File: config.mk
export PLATFORM = ihp-sg13g2
export DESIGN_NAME = part7_shift_register
export DESIGN_NICKNAME = d
export VERILOG_FILES = /design/src/rtl/part7_shift_register.sv
export SDC_FILE = /design/constraint.sdc
export NUM_CORES = 1
export LEC_CHECK = 0
export BUFFER_PORTS_ARGS = -buffer_cell sg13g2_buf_2
export CELL_PAD_IN_SITES_DETAIL_PLACEMENT = 0
export CELL_PAD_IN_SITES_GLOBAL_PLACEMENT = 1
export CORE_AREA = 22 22 85 88
export DETAILED_ROUTE_END_ITERATION = 8
export DIE_AREA = 0 0 107 110
export PLACE_DENSITY = 0.56
export SYNTH_ARGS = -nofsm -noshare
export SYNTH_HDL_FRONTEND = slang
export SYNTH_SLANG_ARGS = --single-unit
File: constraint.sdc
create_clock -name clk -period 1.25 [get_ports clk]
set_input_delay 0.375 -clock clk [delete_from_list [all_inputs] [get_ports clk]]
set_output_delay 0.375 -clock clk [all_outputs]
set_load 0.03 [all_outputs]
File: src/rtl/part7_shift_register.sv
// Shift/rotate register with parallel load of a constant and fixed request priority.
// Optional flag outputs (zero, so) are enabled by defining PART7_FLAGS_EN.
module part7_shift_register #(
    parameter int               WIDTH    = 8,
    parameter logic [WIDTH-1:0] LOAD_VAL = WIDTH'(8'hA5)
) (
    input  logic             clk,
    input  logic             rst,
    input  logic             si,
    input  logic             pl,
    input  logic             sl,
    input  logic             sr,
    input  logic             rr,
    input  logic             rl,
    output logic [WIDTH-1:0] Q
`ifdef PART7_FLAGS_EN
    ,
    output logic             zero,
    output logic             so
`endif
);

    logic [WIDTH-1:0] q_next;
    logic             out_bit;
    logic             moved;

    // Priority after reset: load, shift-left, shift-right, rotate-left, rotate-right, hold.
    always_comb begin
        q_next  = Q;
        out_bit = 1'b0;
        moved   = 1'b0;
        if (pl) begin
            q_next = LOAD_VAL;
        end else if (sl) begin
            q_next  = {Q[WIDTH-2:0], si};
            out_bit = Q[WIDTH-1];
            moved   = 1'b1;
        end else if (sr) begin
            q_next  = {si, Q[WIDTH-1:1]};
            out_bit = Q[0];
            moved   = 1'b1;
        end else if (rl) begin
            q_next  = {Q[WIDTH-2:0], Q[WIDTH-1]};
            out_bit = Q[WIDTH-1];
            moved   = 1'b1;
        end else if (rr) begin
            q_next  = {Q[0], Q[WIDTH-1:1]};
            out_bit = Q[0];
            moved   = 1'b1;
        end
    end

    always_ff @(posedge clk) begin
        if (rst) begin
            Q <= '0;
        end else begin
            Q <= q_next;
        end
    end

`ifdef PART7_FLAGS_EN
    assign zero = (Q == '0);

    always_ff @(posedge clk) begin
        if (rst) begin
            so <= 1'b0;
        end else if (moved) begin
            so <= out_bit;
        end
    end
`else
    logic unused_flags;
    assign unused_flags = out_bit ^ moved;
`endif

endmodule

# Yosys cells after proc, flatten, opt, wreduce, memory -nomap -nowiden
# Index checks and enable logic that the tools add are counted.
# totals
reg_bits	8
in_bits	8
wordCells	10
# op_classes
mux	5
reduce_logical	3
# op_table
op	n
2-to-1 mux 8 bit	5
nonzero test 5 bit	1
nonzero test 4 bit	1
OR reduction 2 bit	1

# Logic depth before layout (Yosys ltp)
# Gate-level depths: netlist of the first run.
# logic_depth
ltp_word	5
mapped_depth	5
mapped_depth_nobuf	4

# Least setup slack after synthesis of the first run
# Ideal clock, no wire load.
# synth_timing
path_type	input to register
start	input port rl
end	register Q[7]
arrival_time_ns	0.871
slack_ns	0.237
stages	5
path_cell_list	nor2b_2 or2_1 buf_8 a221oi_1 a221oi_1
# synth_via
elab_chain_len	4
word_cells_on_any_way	5
# synth_lines
element	line	source
from (decl)	14	input logic rl,
2-to-1 mux 8 bit	42	end else if (rl) begin
2-to-1 mux 8 bit	38	end else if (sr) begin
2-to-1 mux 8 bit	34	end else if (sl) begin
2-to-1 mux 8 bit	32	if (pl) begin
to (signal assigned)	57	Q <= q_next;
to (decl)	15	output logic [WIDTH-1:0] Q
# Several ways; a longest one is shown, not always the timed one.
# A chain may end at the register's enable or synchronous reset.

# Worst setup path after layout of the first run
# layout_timing
start	input port rl
end	register Q[6]
# layout_via
elab_chain_len	3
word_cells_on_any_way	4
# layout_lines
element	line
2-to-1 mux 8 bit	42
2-to-1 mux 8 bit	38
2-to-1 mux 8 bit	34
# Several ways; a longest one is shown, not always the timed one.

==> flow_metrics.env, run 1 <==
export IMPL_outcome="finished clean"
export IMPL_grt_use_total=0.0249
export IMPL_reg2reg_from="Q[7]$_SDFFE_PP0P_"
export IMPL_reg2reg_slack_ns=0.61
export IMPL_leakagePower_uw=0.186
export IMPL_start_util=0.219
export IMPL_synth_top_area_frac=0.443
export IMPL_cts_buffer_depth=2
export IMPL_drive_gt1_frac=0.275
export IMPL_clock_latency_ns=0.15
export IMPL_core_sq_mm=0.00404
export IMPL_yosysSeqAreaShare=0.443
export IMPL_hold_viol_final=0
export IMPL_cp_end_kind="register"
export IMPL_synth_cells=56
export IMPL_synth_top_cell_by_area="dfrbpq_1"
export IMPL_fin_crit_sh=0.806
export IMPL_dpl_cell_area_sq_mm=0.00103
export IMPL_via_per_inst=5.71
export IMPL_top_regs="Q (8)"
export IMPL_ir_drop_mv=1.24
export IMPL_drt_iter0_drc=20
export IMPL_die_w_um=107
export IMPL_ios=16
export IMPL_synth_area_leaders="dfrbpq_1 (44%), a21oi_1 (14%), o21ai_1 (6.1%), buf_8 (5.3%), inv_1 (4.3%)"
export IMPL_ys_ff_latch=8
export IMPL_wl_um=1900
export IMPL_cts_tree="done"
export IMPL_grt_max_degree=9
export IMPL_drv_fanout=0
export IMPL_post_cts_setup_buffer_count=0
export IMPL_largest_register_ffs=8
export IMPL_syn_to_final_growth_pct=19.7
export IMPL_crit_fanout=7
export IMPL_grt_overflow_total=0
export IMPL_dieArea_sq_mm=0.0118
export IMPL_relSlewSlack=0.891
export IMPL_worstPathArrival_ns=1.04
export IMPL_rsz0062_at_grt="false"
export IMPL_nWellTaps=0
export IMPL_drt_pass1_iterations=2
export IMPL_avgSynthCellArea_sq_um=15.8
export IMPL_die_h_um=110
export IMPL_ant_nets=0
export IMPL_fin_area_sq_mm=0.00106
export IMPL_hp_class="register to register"
export IMPL_wl_per_cell_um=23.7
export IMPL_cts_sinks=8
export IMPL_nets=90
export IMPL_required_ns=1.28
export IMPL_fin_skew_ns=0.00570
export IMPL_numCtsBuffers=3
export IMPL_slew_violations=0
export IMPL_remaining_drc_errors=0
export IMPL_port_buffers=15
export IMPL_finalWeightedCongestion=0.459
export IMPL_power_density_mw_per_mm2=517
export IMPL_yosysUniqueCellTypes=17
export IMPL_crit_type="primary input to register"
export IMPL_h_tree_depth=1
export IMPL_crit_path_start_kind="primary input"
export IMPL_reg2regPathDepth=3
export IMPL_tns_ns=0
export IMPL_top_register="Q"
export IMPL_hold_depth=2
export IMPL_cts_hold_fix_buffers=0
export IMPL_min_to="Q[5]$_SDFFE_PP0P_"
export IMPL_drv_cap=0
export IMPL_hp_start="Q[5]$_SDFFE_PP0P_"
export IMPL_yosys_warnings=1
export IMPL_grt_pass1_vias=495
export IMPL_fmax_mhz=992
export IMPL_cts_resized_gates=0
export IMPL_row_count=17
export IMPL_vias=457
export IMPL_post_place_cells=77
export IMPL_worstReg2RegEnd="Q[0]$_SDFFE_PP0P_"
export IMPL_fin_crit_ns=1.01
export IMPL_synth_cell_area_sq_um=885
export IMPL_worst_slew_pin_slew_ns=0.273
export IMPL_grt_first_pass_wirelength_um=3020
export IMPL_ctsRootBufferMaster="buf_2"
export IMPL_finalSetupViolCount=0
export IMPL_diodes=0
export IMPL_antenna_found_initial=0
export IMPL_layoutNonFillerInstCount=80
export IMPL_whs_ns=0.353
export IMPL_clkTransAtPathRegs_ns=0.05
export IMPL_utilization=0.262
cell families after synthesis:
kind of cell	share of synthesized area
buffers and inverters	0.0963
multiplexers	0.0635
AND/OR/NAND/NOR	0.127
other	0.00820
AO/OA/AOI/OAI	0.262
flip-flops	0.443
per-layer routing:
metal   global-route usage  up-vias  wire length (um)
Metal1                   -      248                 -
Metal2              0.0650      207              1010
Metal3              0.0376        2               872
Metal4                   0        0                12
Metal5                   0        -                 0
final cells by class:
cell class	instances	area [sq um]
fill	305	2980
multi-input combinational	38	401
sequential	8	392
timing repair buffer	16	143
tie	8	58.1
inverter	7	38.1
clock buffer	3	27.2
layout by cell type, fill, tap and decap left out, drive strengths merged:
cell type,netlist,routed
nor2,3,3
o21ai,6,6
a21oi,14,14
inv,7,7
nor4,1,1
nor3,3,3
or2,1,1
a221oi,2,2
buf,2,19
dfrbpq,8,8
mux2,3,3
nand2,1,1
nand2b,1,1
tiehi,1,8
a22oi,2,2
nor2b,1,1
power by group:
part	internal, uW	switching [uW]
clock	47.5	57.0
sequential	359	8.20
combinational	29.7	46.2
Yosys cell counts:
library cell / count
o21ai_1: 6
a22oi_1: 2
nor3_1: 3
nor2_1: 3
mux2_2: 1
nand2b_1: 1
nor2b_2: 1
or2_1: 1
inv_1: 7
dfrbpq_1: 8
nand2_2: 1
nor4_2: 1
a221oi_1: 2
mux2_1: 2
tiehi: 1
a21oi_1: 14
buf_8: 2
worst max-delay path: stages:
cell and delay (ns):
buf_2 0.07, nor2b_2 0.14, or2_1 0.18, mux2_1 0.20, a21oi_1 0.07
worst max-delay path by stage:
stage	slack (ns)	to	from	depth (start not counted)
finish	0.24	Q[6]$_SDFFE_PP0P_	rl	5
global route	0.18	Q[6]$_SDFFE_PP0P_	rl	5
global placement	0.09	Q[7]$_SDFFE_PP0P_	rl	5
detailed placement	0.1	Q[6]$_SDFFE_PP0P_	rl	5
floorplan	0.24	Q[7]$_SDFFE_PP0P_	rl	5
CTS	0.25	Q[6]$_SDFFE_PP0P_	rl	5
per-stage QoR:
step / power, uW / setup WS [ns]
after floorplan: 424 / 0.237
after global placement: 450 / 0.0856
after detailed placement: 449 / 0.0989
after CTS: 552 / 0.252
after global routing: 572 / 0.184
final: 548 / 0.242
Power figures use the tool's default switching activity.
==> inputs of run 2 (changes only) <==
--- a/config.mk
+++ b/config.mk
@@ -5,13 +5,14 @@
 export SDC_FILE = /design/constraint.sdc
 export NUM_CORES = 1
 export LEC_CHECK = 0
+export ABC_AREA = 1
 export BUFFER_PORTS_ARGS = -buffer_cell sg13g2_buf_2
 export CELL_PAD_IN_SITES_DETAIL_PLACEMENT = 0
 export CELL_PAD_IN_SITES_GLOBAL_PLACEMENT = 1
 export CORE_AREA = 22 22 85 88
 export DETAILED_ROUTE_END_ITERATION = 8
 export DIE_AREA = 0 0 107 110
-export PLACE_DENSITY = 0.56
+export PLACE_DENSITY = 0.61
 export SYNTH_ARGS = -nofsm -noshare
 export SYNTH_HDL_FRONTEND = slang
 export SYNTH_SLANG_ARGS = --single-unit
==> constraint.sdc (replaced) <==
create_clock -name clk -period 0.82 [get_ports clk]
set_input_delay 0.246 -clock clk [delete_from_list [all_inputs] [get_ports clk]]
set_output_delay 0.246 -clock clk [all_outputs]
set_load 0.03 [all_outputs]
==> run 2 against run 1 <==
Die area did not move. Synthesized cell count rose by 29%. Combinational power rose by 110%. Design area rose by 18%. Setup slack got worse by 0.18 ns. Worst hold slack got worse by 0.0076 ns. First-iteration DRC count rose by 10%. Synthesized area rose by 7.0%. Register-to-register slack got worse by 0.41 ns. Clock skew fell by 0.0034 ns.
==> flow_metrics.env, run 2 <==
export IMPL_outcome="finished clean"
export IMPL_yosysUniqueCellTypes=16
export IMPL_startpoint="Q[4]$_SDFFE_PP0P_"
export IMPL_power_density_mw_per_mm2=706
export IMPL_wl_per_cell_um=19.3
export IMPL_yosysMostFrequentCell="a21oi_1"
export IMPL_crit_path_start_kind="register"
export IMPL_drv_cap=0
export IMPL_cts_buffer_depth=2
export IMPL_reg2reg_from="Q[7]$_SDFFE_PP0P_"
export IMPL_grt_first_pass_wirelength_um=3350
export IMPL_cts_sinks=8
export IMPL_largest_register_ffs=8
export IMPL_synth_top_cell_by_area="dfrbpq_1"
export IMPL_synth_cells=72
export IMPL_grt_use_total=0.0267
export IMPL_port_buffers=15
export IMPL_dpl_cell_area_sq_mm=0.00122
export IMPL_utilization=0.310
export IMPL_slew_violations=0
export IMPL_finalWeightedCongestion=0.492
export IMPL_crit_fanout=4
export IMPL_rsz0062_at_grt="false"
export IMPL_yosys_warnings=1
export IMPL_core_sq_mm=0.00404
export IMPL_crit_chain="buf_2"
export IMPL_worstPathArrival_ns=0.51
export IMPL_fmax_mhz=1320
export IMPL_synthTopCellsByCount="a21oi_1 (10), inv_1 (9), o21ai_1 (9)"
export IMPL_nWellTaps=0
export IMPL_finalSetupViolCount=0
export IMPL_via_per_inst=4.90
export IMPL_cts_tree="done"
export IMPL_nFillCells=298
export IMPL_post_place_cells=107
export IMPL_final_cell_mix="buf_2 (20), buf_1 (11), a21oi_1 (10), inv_1 (9), o21ai_1 (9)"
export IMPL_synth_top_area_frac=0.414
export IMPL_die_w_um=107
export IMPL_max_stage_delay_ns=0.22
export IMPL_crit_type="register to output port"
export IMPL_row_count=17
export IMPL_fin_crit_ns=0.756
export IMPL_top_register="Q"
export IMPL_numCtsBuffers=3
export IMPL_fin_area_sq_mm=0.00125
export IMPL_post_place_ws_ns=-0.0626
export IMPL_hold_viol_final=0
export IMPL_antenna_found_initial=0
export IMPL_fin_crit_sh=0.922
export IMPL_dieArea_sq_mm=0.0118
export IMPL_crit_family="flip-flops"
export IMPL_grt_overflow_total=0
export IMPL_avgSynthCellArea_sq_um=13.2
export IMPL_clock_latency_ns=0.15
export IMPL_ir_drop_mv=5.82
export IMPL_required_ns=0.57
export IMPL_worst_slew_pin_slew_ns=0.214
export IMPL_nets=120
export IMPL_drt_iter0_drc=22
export IMPL_diodes=0
export IMPL_die_h_um=110
export IMPL_fin_skew_ns=0.00228
export IMPL_ctsRootBufferMaster="buf_2"
export IMPL_vias=539
export IMPL_layoutNonFillerInstCount=110
export IMPL_h_tree_depth=1
export IMPL_dp_hpwl_um=1800
export IMPL_cts_resized_gates=0
export IMPL_grt_max_degree=8
export IMPL_hp_class="primary input to register"
export IMPL_ios=16
export IMPL_grt_pass1_vias=577
export IMPL_post_cts_setup_buffer_count=0
export IMPL_ant_nets=0
export IMPL_syn_to_final_growth_pct=32.2
export IMPL_top_regs="Q (8)"
export IMPL_layout_commonest_cell="buf_2"
export IMPL_drt_pass1_iterations=3
export IMPL_layout_setup_ws_ns=0.0641
export IMPL_wl_um=2120
export IMPL_tns_ns=0
export IMPL_cp_end_kind="output port"
export IMPL_synth_area_leaders="dfrbpq_1 (41%), a21oi_1 (9.6%), o21ai_1 (8.6%), nor2_1 (6.1%), nand2_2 (5.7%)"
export IMPL_clkTransAtPathRegs_ns=0.05
export IMPL_leakagePower_uw=0.175
export IMPL_slowest_stage="dfrbpq_1"
export IMPL_drv_fanout=0
export IMPL_synth_cell_area_sq_um=947
export IMPL_ys_flop_type="dfrbpq_1"
export IMPL_cts_hold_fix_buffers=0
export IMPL_hp_start="rst"
export IMPL_drive_gt1_frac=0.300
export IMPL_yosysSeqAreaShare=0.414
export IMPL_relSlewSlack=0.915
export IMPL_cp_num_buf_inv=1
export IMPL_ys_ff_latch=8
export IMPL_remaining_drc_errors=0
export IMPL_start_util=0.234
[run 2: cell types whose count changed after synthesis, sizes merged, moves of 2 or more]
cell,before,now
nor3,3,0
mux2,3,0
nor2,3,11
inv,7,11
a221oi,2,0
o21ai,6,9
nand3,0,5
a21oi,14,10
nand2,1,12
[run 2: layer usage]
metal	global-route usage	up-vias	wire length [um]
Metal1	-	307	-
Metal2	0.0551	222	955
Metal3	0.0503	10	1110
Metal4	0.00163	0	53
Metal5	0	-	0
[run 2: cells by family after synthesis]
kind of cell           synth area share
AOI/OAI and AO/OA                 0.193
other                           0.00766
DFF                               0.414
buffers and inverters             0.111
and+or+nand+nor                   0.274
[run 2: final timing paths]
path | end | cells past startpoint | slack, ns
min | Q[3]$_SDFFE_PP0P_ | 4 | 0.35
min reg2reg | Q[3]$_SDFFE_PP0P_ | 2 | 0.35
max reg2reg | Q[0]$_SDFFE_PP0P_ | 4 | 0.20
max | Q[4] | 1 | 0.06
[run 2: through the flow]
stage               power [uW]  hold WS [ns]
global placement           731         0.336
floorplan                  664         0.299
finish                     883         0.346
detailed placement         731         0.345
CTS                        897         0.333
global route               930         0.346
[run 2: final cells by class]
class,count,area (sq um),share of cell area
clock buffer,3,27.2,0.0217
tie,8,58.1,0.0464
multi-input combinational,50,443,0.354
timing repair buffer,30,263,0.210
inverter,11,67.1,0.0536
sequential,8,394,0.314
[run 2: report_power, final]
part	total, uW	switching, uW	internal (uW)
Sequential	567	13.7	554
Clock	159	86.6	72.5
Combinational	157	94.0	62.7
==> inputs of run 3 (changes only) <==
--- a/config.mk
+++ b/config.mk
@@ -12,6 +12,7 @@
 export CORE_AREA = 22 22 85 88
 export DETAILED_ROUTE_END_ITERATION = 8
 export DIE_AREA = 0 0 107 110
+export GPL_TIMING_DRIVEN = 0
 export PLACE_DENSITY = 0.61
 export SYNTH_ARGS = -nofsm -noshare
 export SYNTH_HDL_FRONTEND = slang
==> run 3 against run 2 <==
Sequential share of layout area grew 0.55 points. Die area is the same. Worst hold slack lost 0.094 ns. Sequential power is essentially flat.
==> flow_metrics.env, run 3 (same netlist as run 2, synthesis figures left out) <==
export IMPL_dieArea_sq_mm=0.0118
export IMPL_crit_path_start_kind="register"
export IMPL_finalSetupViolCount=0
export IMPL_comb_power_share=0.177
export IMPL_nets=112
export IMPL_top_regs="Q (8)"
export IMPL_dp_hpwl_um=1720
export IMPL_cp_num_buf_inv=1
export IMPL_rsz0062_at_grt="false"
export IMPL_numCtsBuffers=3
export IMPL_drive_gt1_frac=0.314
export IMPL_drt_iter0_drc=13
export IMPL_power_switching_uw=196
export IMPL_drv_cap=0
export IMPL_fin_crit_sh=0.945
export IMPL_cts_hold_fix_buffers=0
export IMPL_cts_sinks=8
export IMPL_grt_first_pass_wirelength_um=3320
export IMPL_fmax_mhz=1290
export IMPL_wl_um=2080
export IMPL_outcome="finished clean"
export IMPL_top_register="Q"
export IMPL_ir_drop_mv=7.05
export IMPL_leakagePower_uw=0.178
export IMPL_via_per_inst=4.96
export IMPL_required_ns=0.57
export IMPL_worst_slew_pin_slew_ns=0.211
export IMPL_power_switching_share=0.221
export IMPL_cts_tree="done"
export IMPL_hp_class="primary input to register"
export IMPL_cp_end_kind="output port"
export IMPL_port_buffers=15
export IMPL_power_density_mw_per_mm2=723
export IMPL_grt_use_total=0.0263
export IMPL_start_util=0.234
export IMPL_remaining_drc_errors=0
export IMPL_power_uw=885
export IMPL_clkTransAtPathRegs_ns=0.06
export IMPL_core_sq_mm=0.00404
export IMPL_fin_crit_ns=0.775
export IMPL_row_count=17
export IMPL_p_int_uw=689
export IMPL_ctsRootBufferMaster="buf_2"
export IMPL_slowest_stage="dfrbpq_1"
export IMPL_ant_nets=0
export IMPL_ios=16
export IMPL_reg2reg_slack_ns=0.17
export IMPL_slew_violations=0
export IMPL_crit_chain="buf_2"
export IMPL_wl_per_cell_um=20.4
export IMPL_nWellTaps=0
export IMPL_hold_viol_final=0
export IMPL_p_seq_frac=0.639
export IMPL_grt_overflow_total=0
export IMPL_largest_register_ffs=8
export IMPL_antenna_found_initial=0
export IMPL_grt_pass1_vias=544
export IMPL_drt_pass1_iterations=4
export IMPL_worstPathArrival_ns=0.53
export IMPL_crit_type="register to output port"
export IMPL_die_h_um=110
export IMPL_grt_max_degree=9
export IMPL_vias=506
export IMPL_die_w_um=107
export IMPL_clock_latency_ns=0.16
export IMPL_finalWeightedCongestion=0.492
export IMPL_cts_buffer_depth=2
export IMPL_crit_fanout=4
export IMPL_layoutNonFillerInstCount=102
export IMPL_post_place_cells=96
export IMPL_drv_fanout=0
export IMPL_diodes=0
export IMPL_h_tree_depth=1
export IMPL_final_cell_mix="buf_2 (18), a21oi_1 (10), inv_1 (9), o21ai_1 (9)"
export IMPL_tns_ns=0
export IMPL_relSlewSlack=0.916
export IMPL_fin_skew_ns=0.00857
export IMPL_syn_to_final_growth_pct=29.3
export IMPL_pwr_share_clk=0.184
export IMPL_crit_family="flip-flops"
export IMPL_layout_commonest_cell="buf_2"
export IMPL_max_stage_delay_ns=0.23
[run 3: cell types whose count changed in the layout (fill, tap and decap cells not counted), sizes merged]
| cell | delta |
|---|---|
| buf | -8 |
[run 3: worst register-to-register path, stage delays in order, from the launching register on]
cell      delay (ns)
dfrbpq_1        0.23
nand3_1         0.11
a21oi_1         0.10
nor2_1          0.05
nor2b_1         0.04
[run 3: power groups by stage]
stage	logic, uW	clock network, uW	registers [uW]
after detailed placement	148	0	574
after CTS	152	170	566
final	157	162	566
after global placement	147	0	574
after floorplan	71.3	0	593
after global routing	174	182	568
[run 3: area by class of cell]
type	instances	area (sq um)
sequential	8	392
inverter	11	70.8
buffer	2	38.1
tie	8	58.1
multi-input combinational	50	443
timing repair buffer	20	196
fill	298	2820
clock buffer	3	27.2
[run 3: stage by stage]
stage / utilization / setup slack [ns] / area (sq um) / hold WS [ns]
detailed placement: 0.284 / -0.255 / 1150 / 0.343
finish: 0.303 / 0.0450 / 1220 / 0.252
CTS: 0.295 / 0.0142 / 1190 / 0.250
global route: 0.303 / 0.00713 / 1220 / 0.252
floorplan: - / 0.0871 / 998 / 0.299
global placement: 0.281 / -0.0652 / 1130 / 0.336
[run 3: timing repair]
action	4_1_cts	5_1_grt
gates resized for setup	3	3
pin swaps	0	1
setup buffers	1	2
endpoints found under the setup margin	5	4
[run 3: final timing paths]
path                       end  cells after the start               from
max                       Q[7]                      1  Q[7]$_SDFFE_PP0P_
min          Q[5]$_SDFFE_PP0P_                      2                rst
max reg2reg  Q[0]$_SDFFE_PP0P_                      4  Q[7]$_SDFFE_PP0P_
min reg2reg  Q[3]$_SDFFE_PP0P_                      2  Q[3]$_SDFFE_PP0P_
[run 3: metal layers]
metal | GRT usage | wire length [um] | vias to the layer above
Metal1 | - | - | 292
Metal2 | 0.0543 | 967 | 210
Metal3 | 0.0510 | 1090 | 4
Metal4 | 0 | 18 | 0
Metal5 | 0 | 0 | -
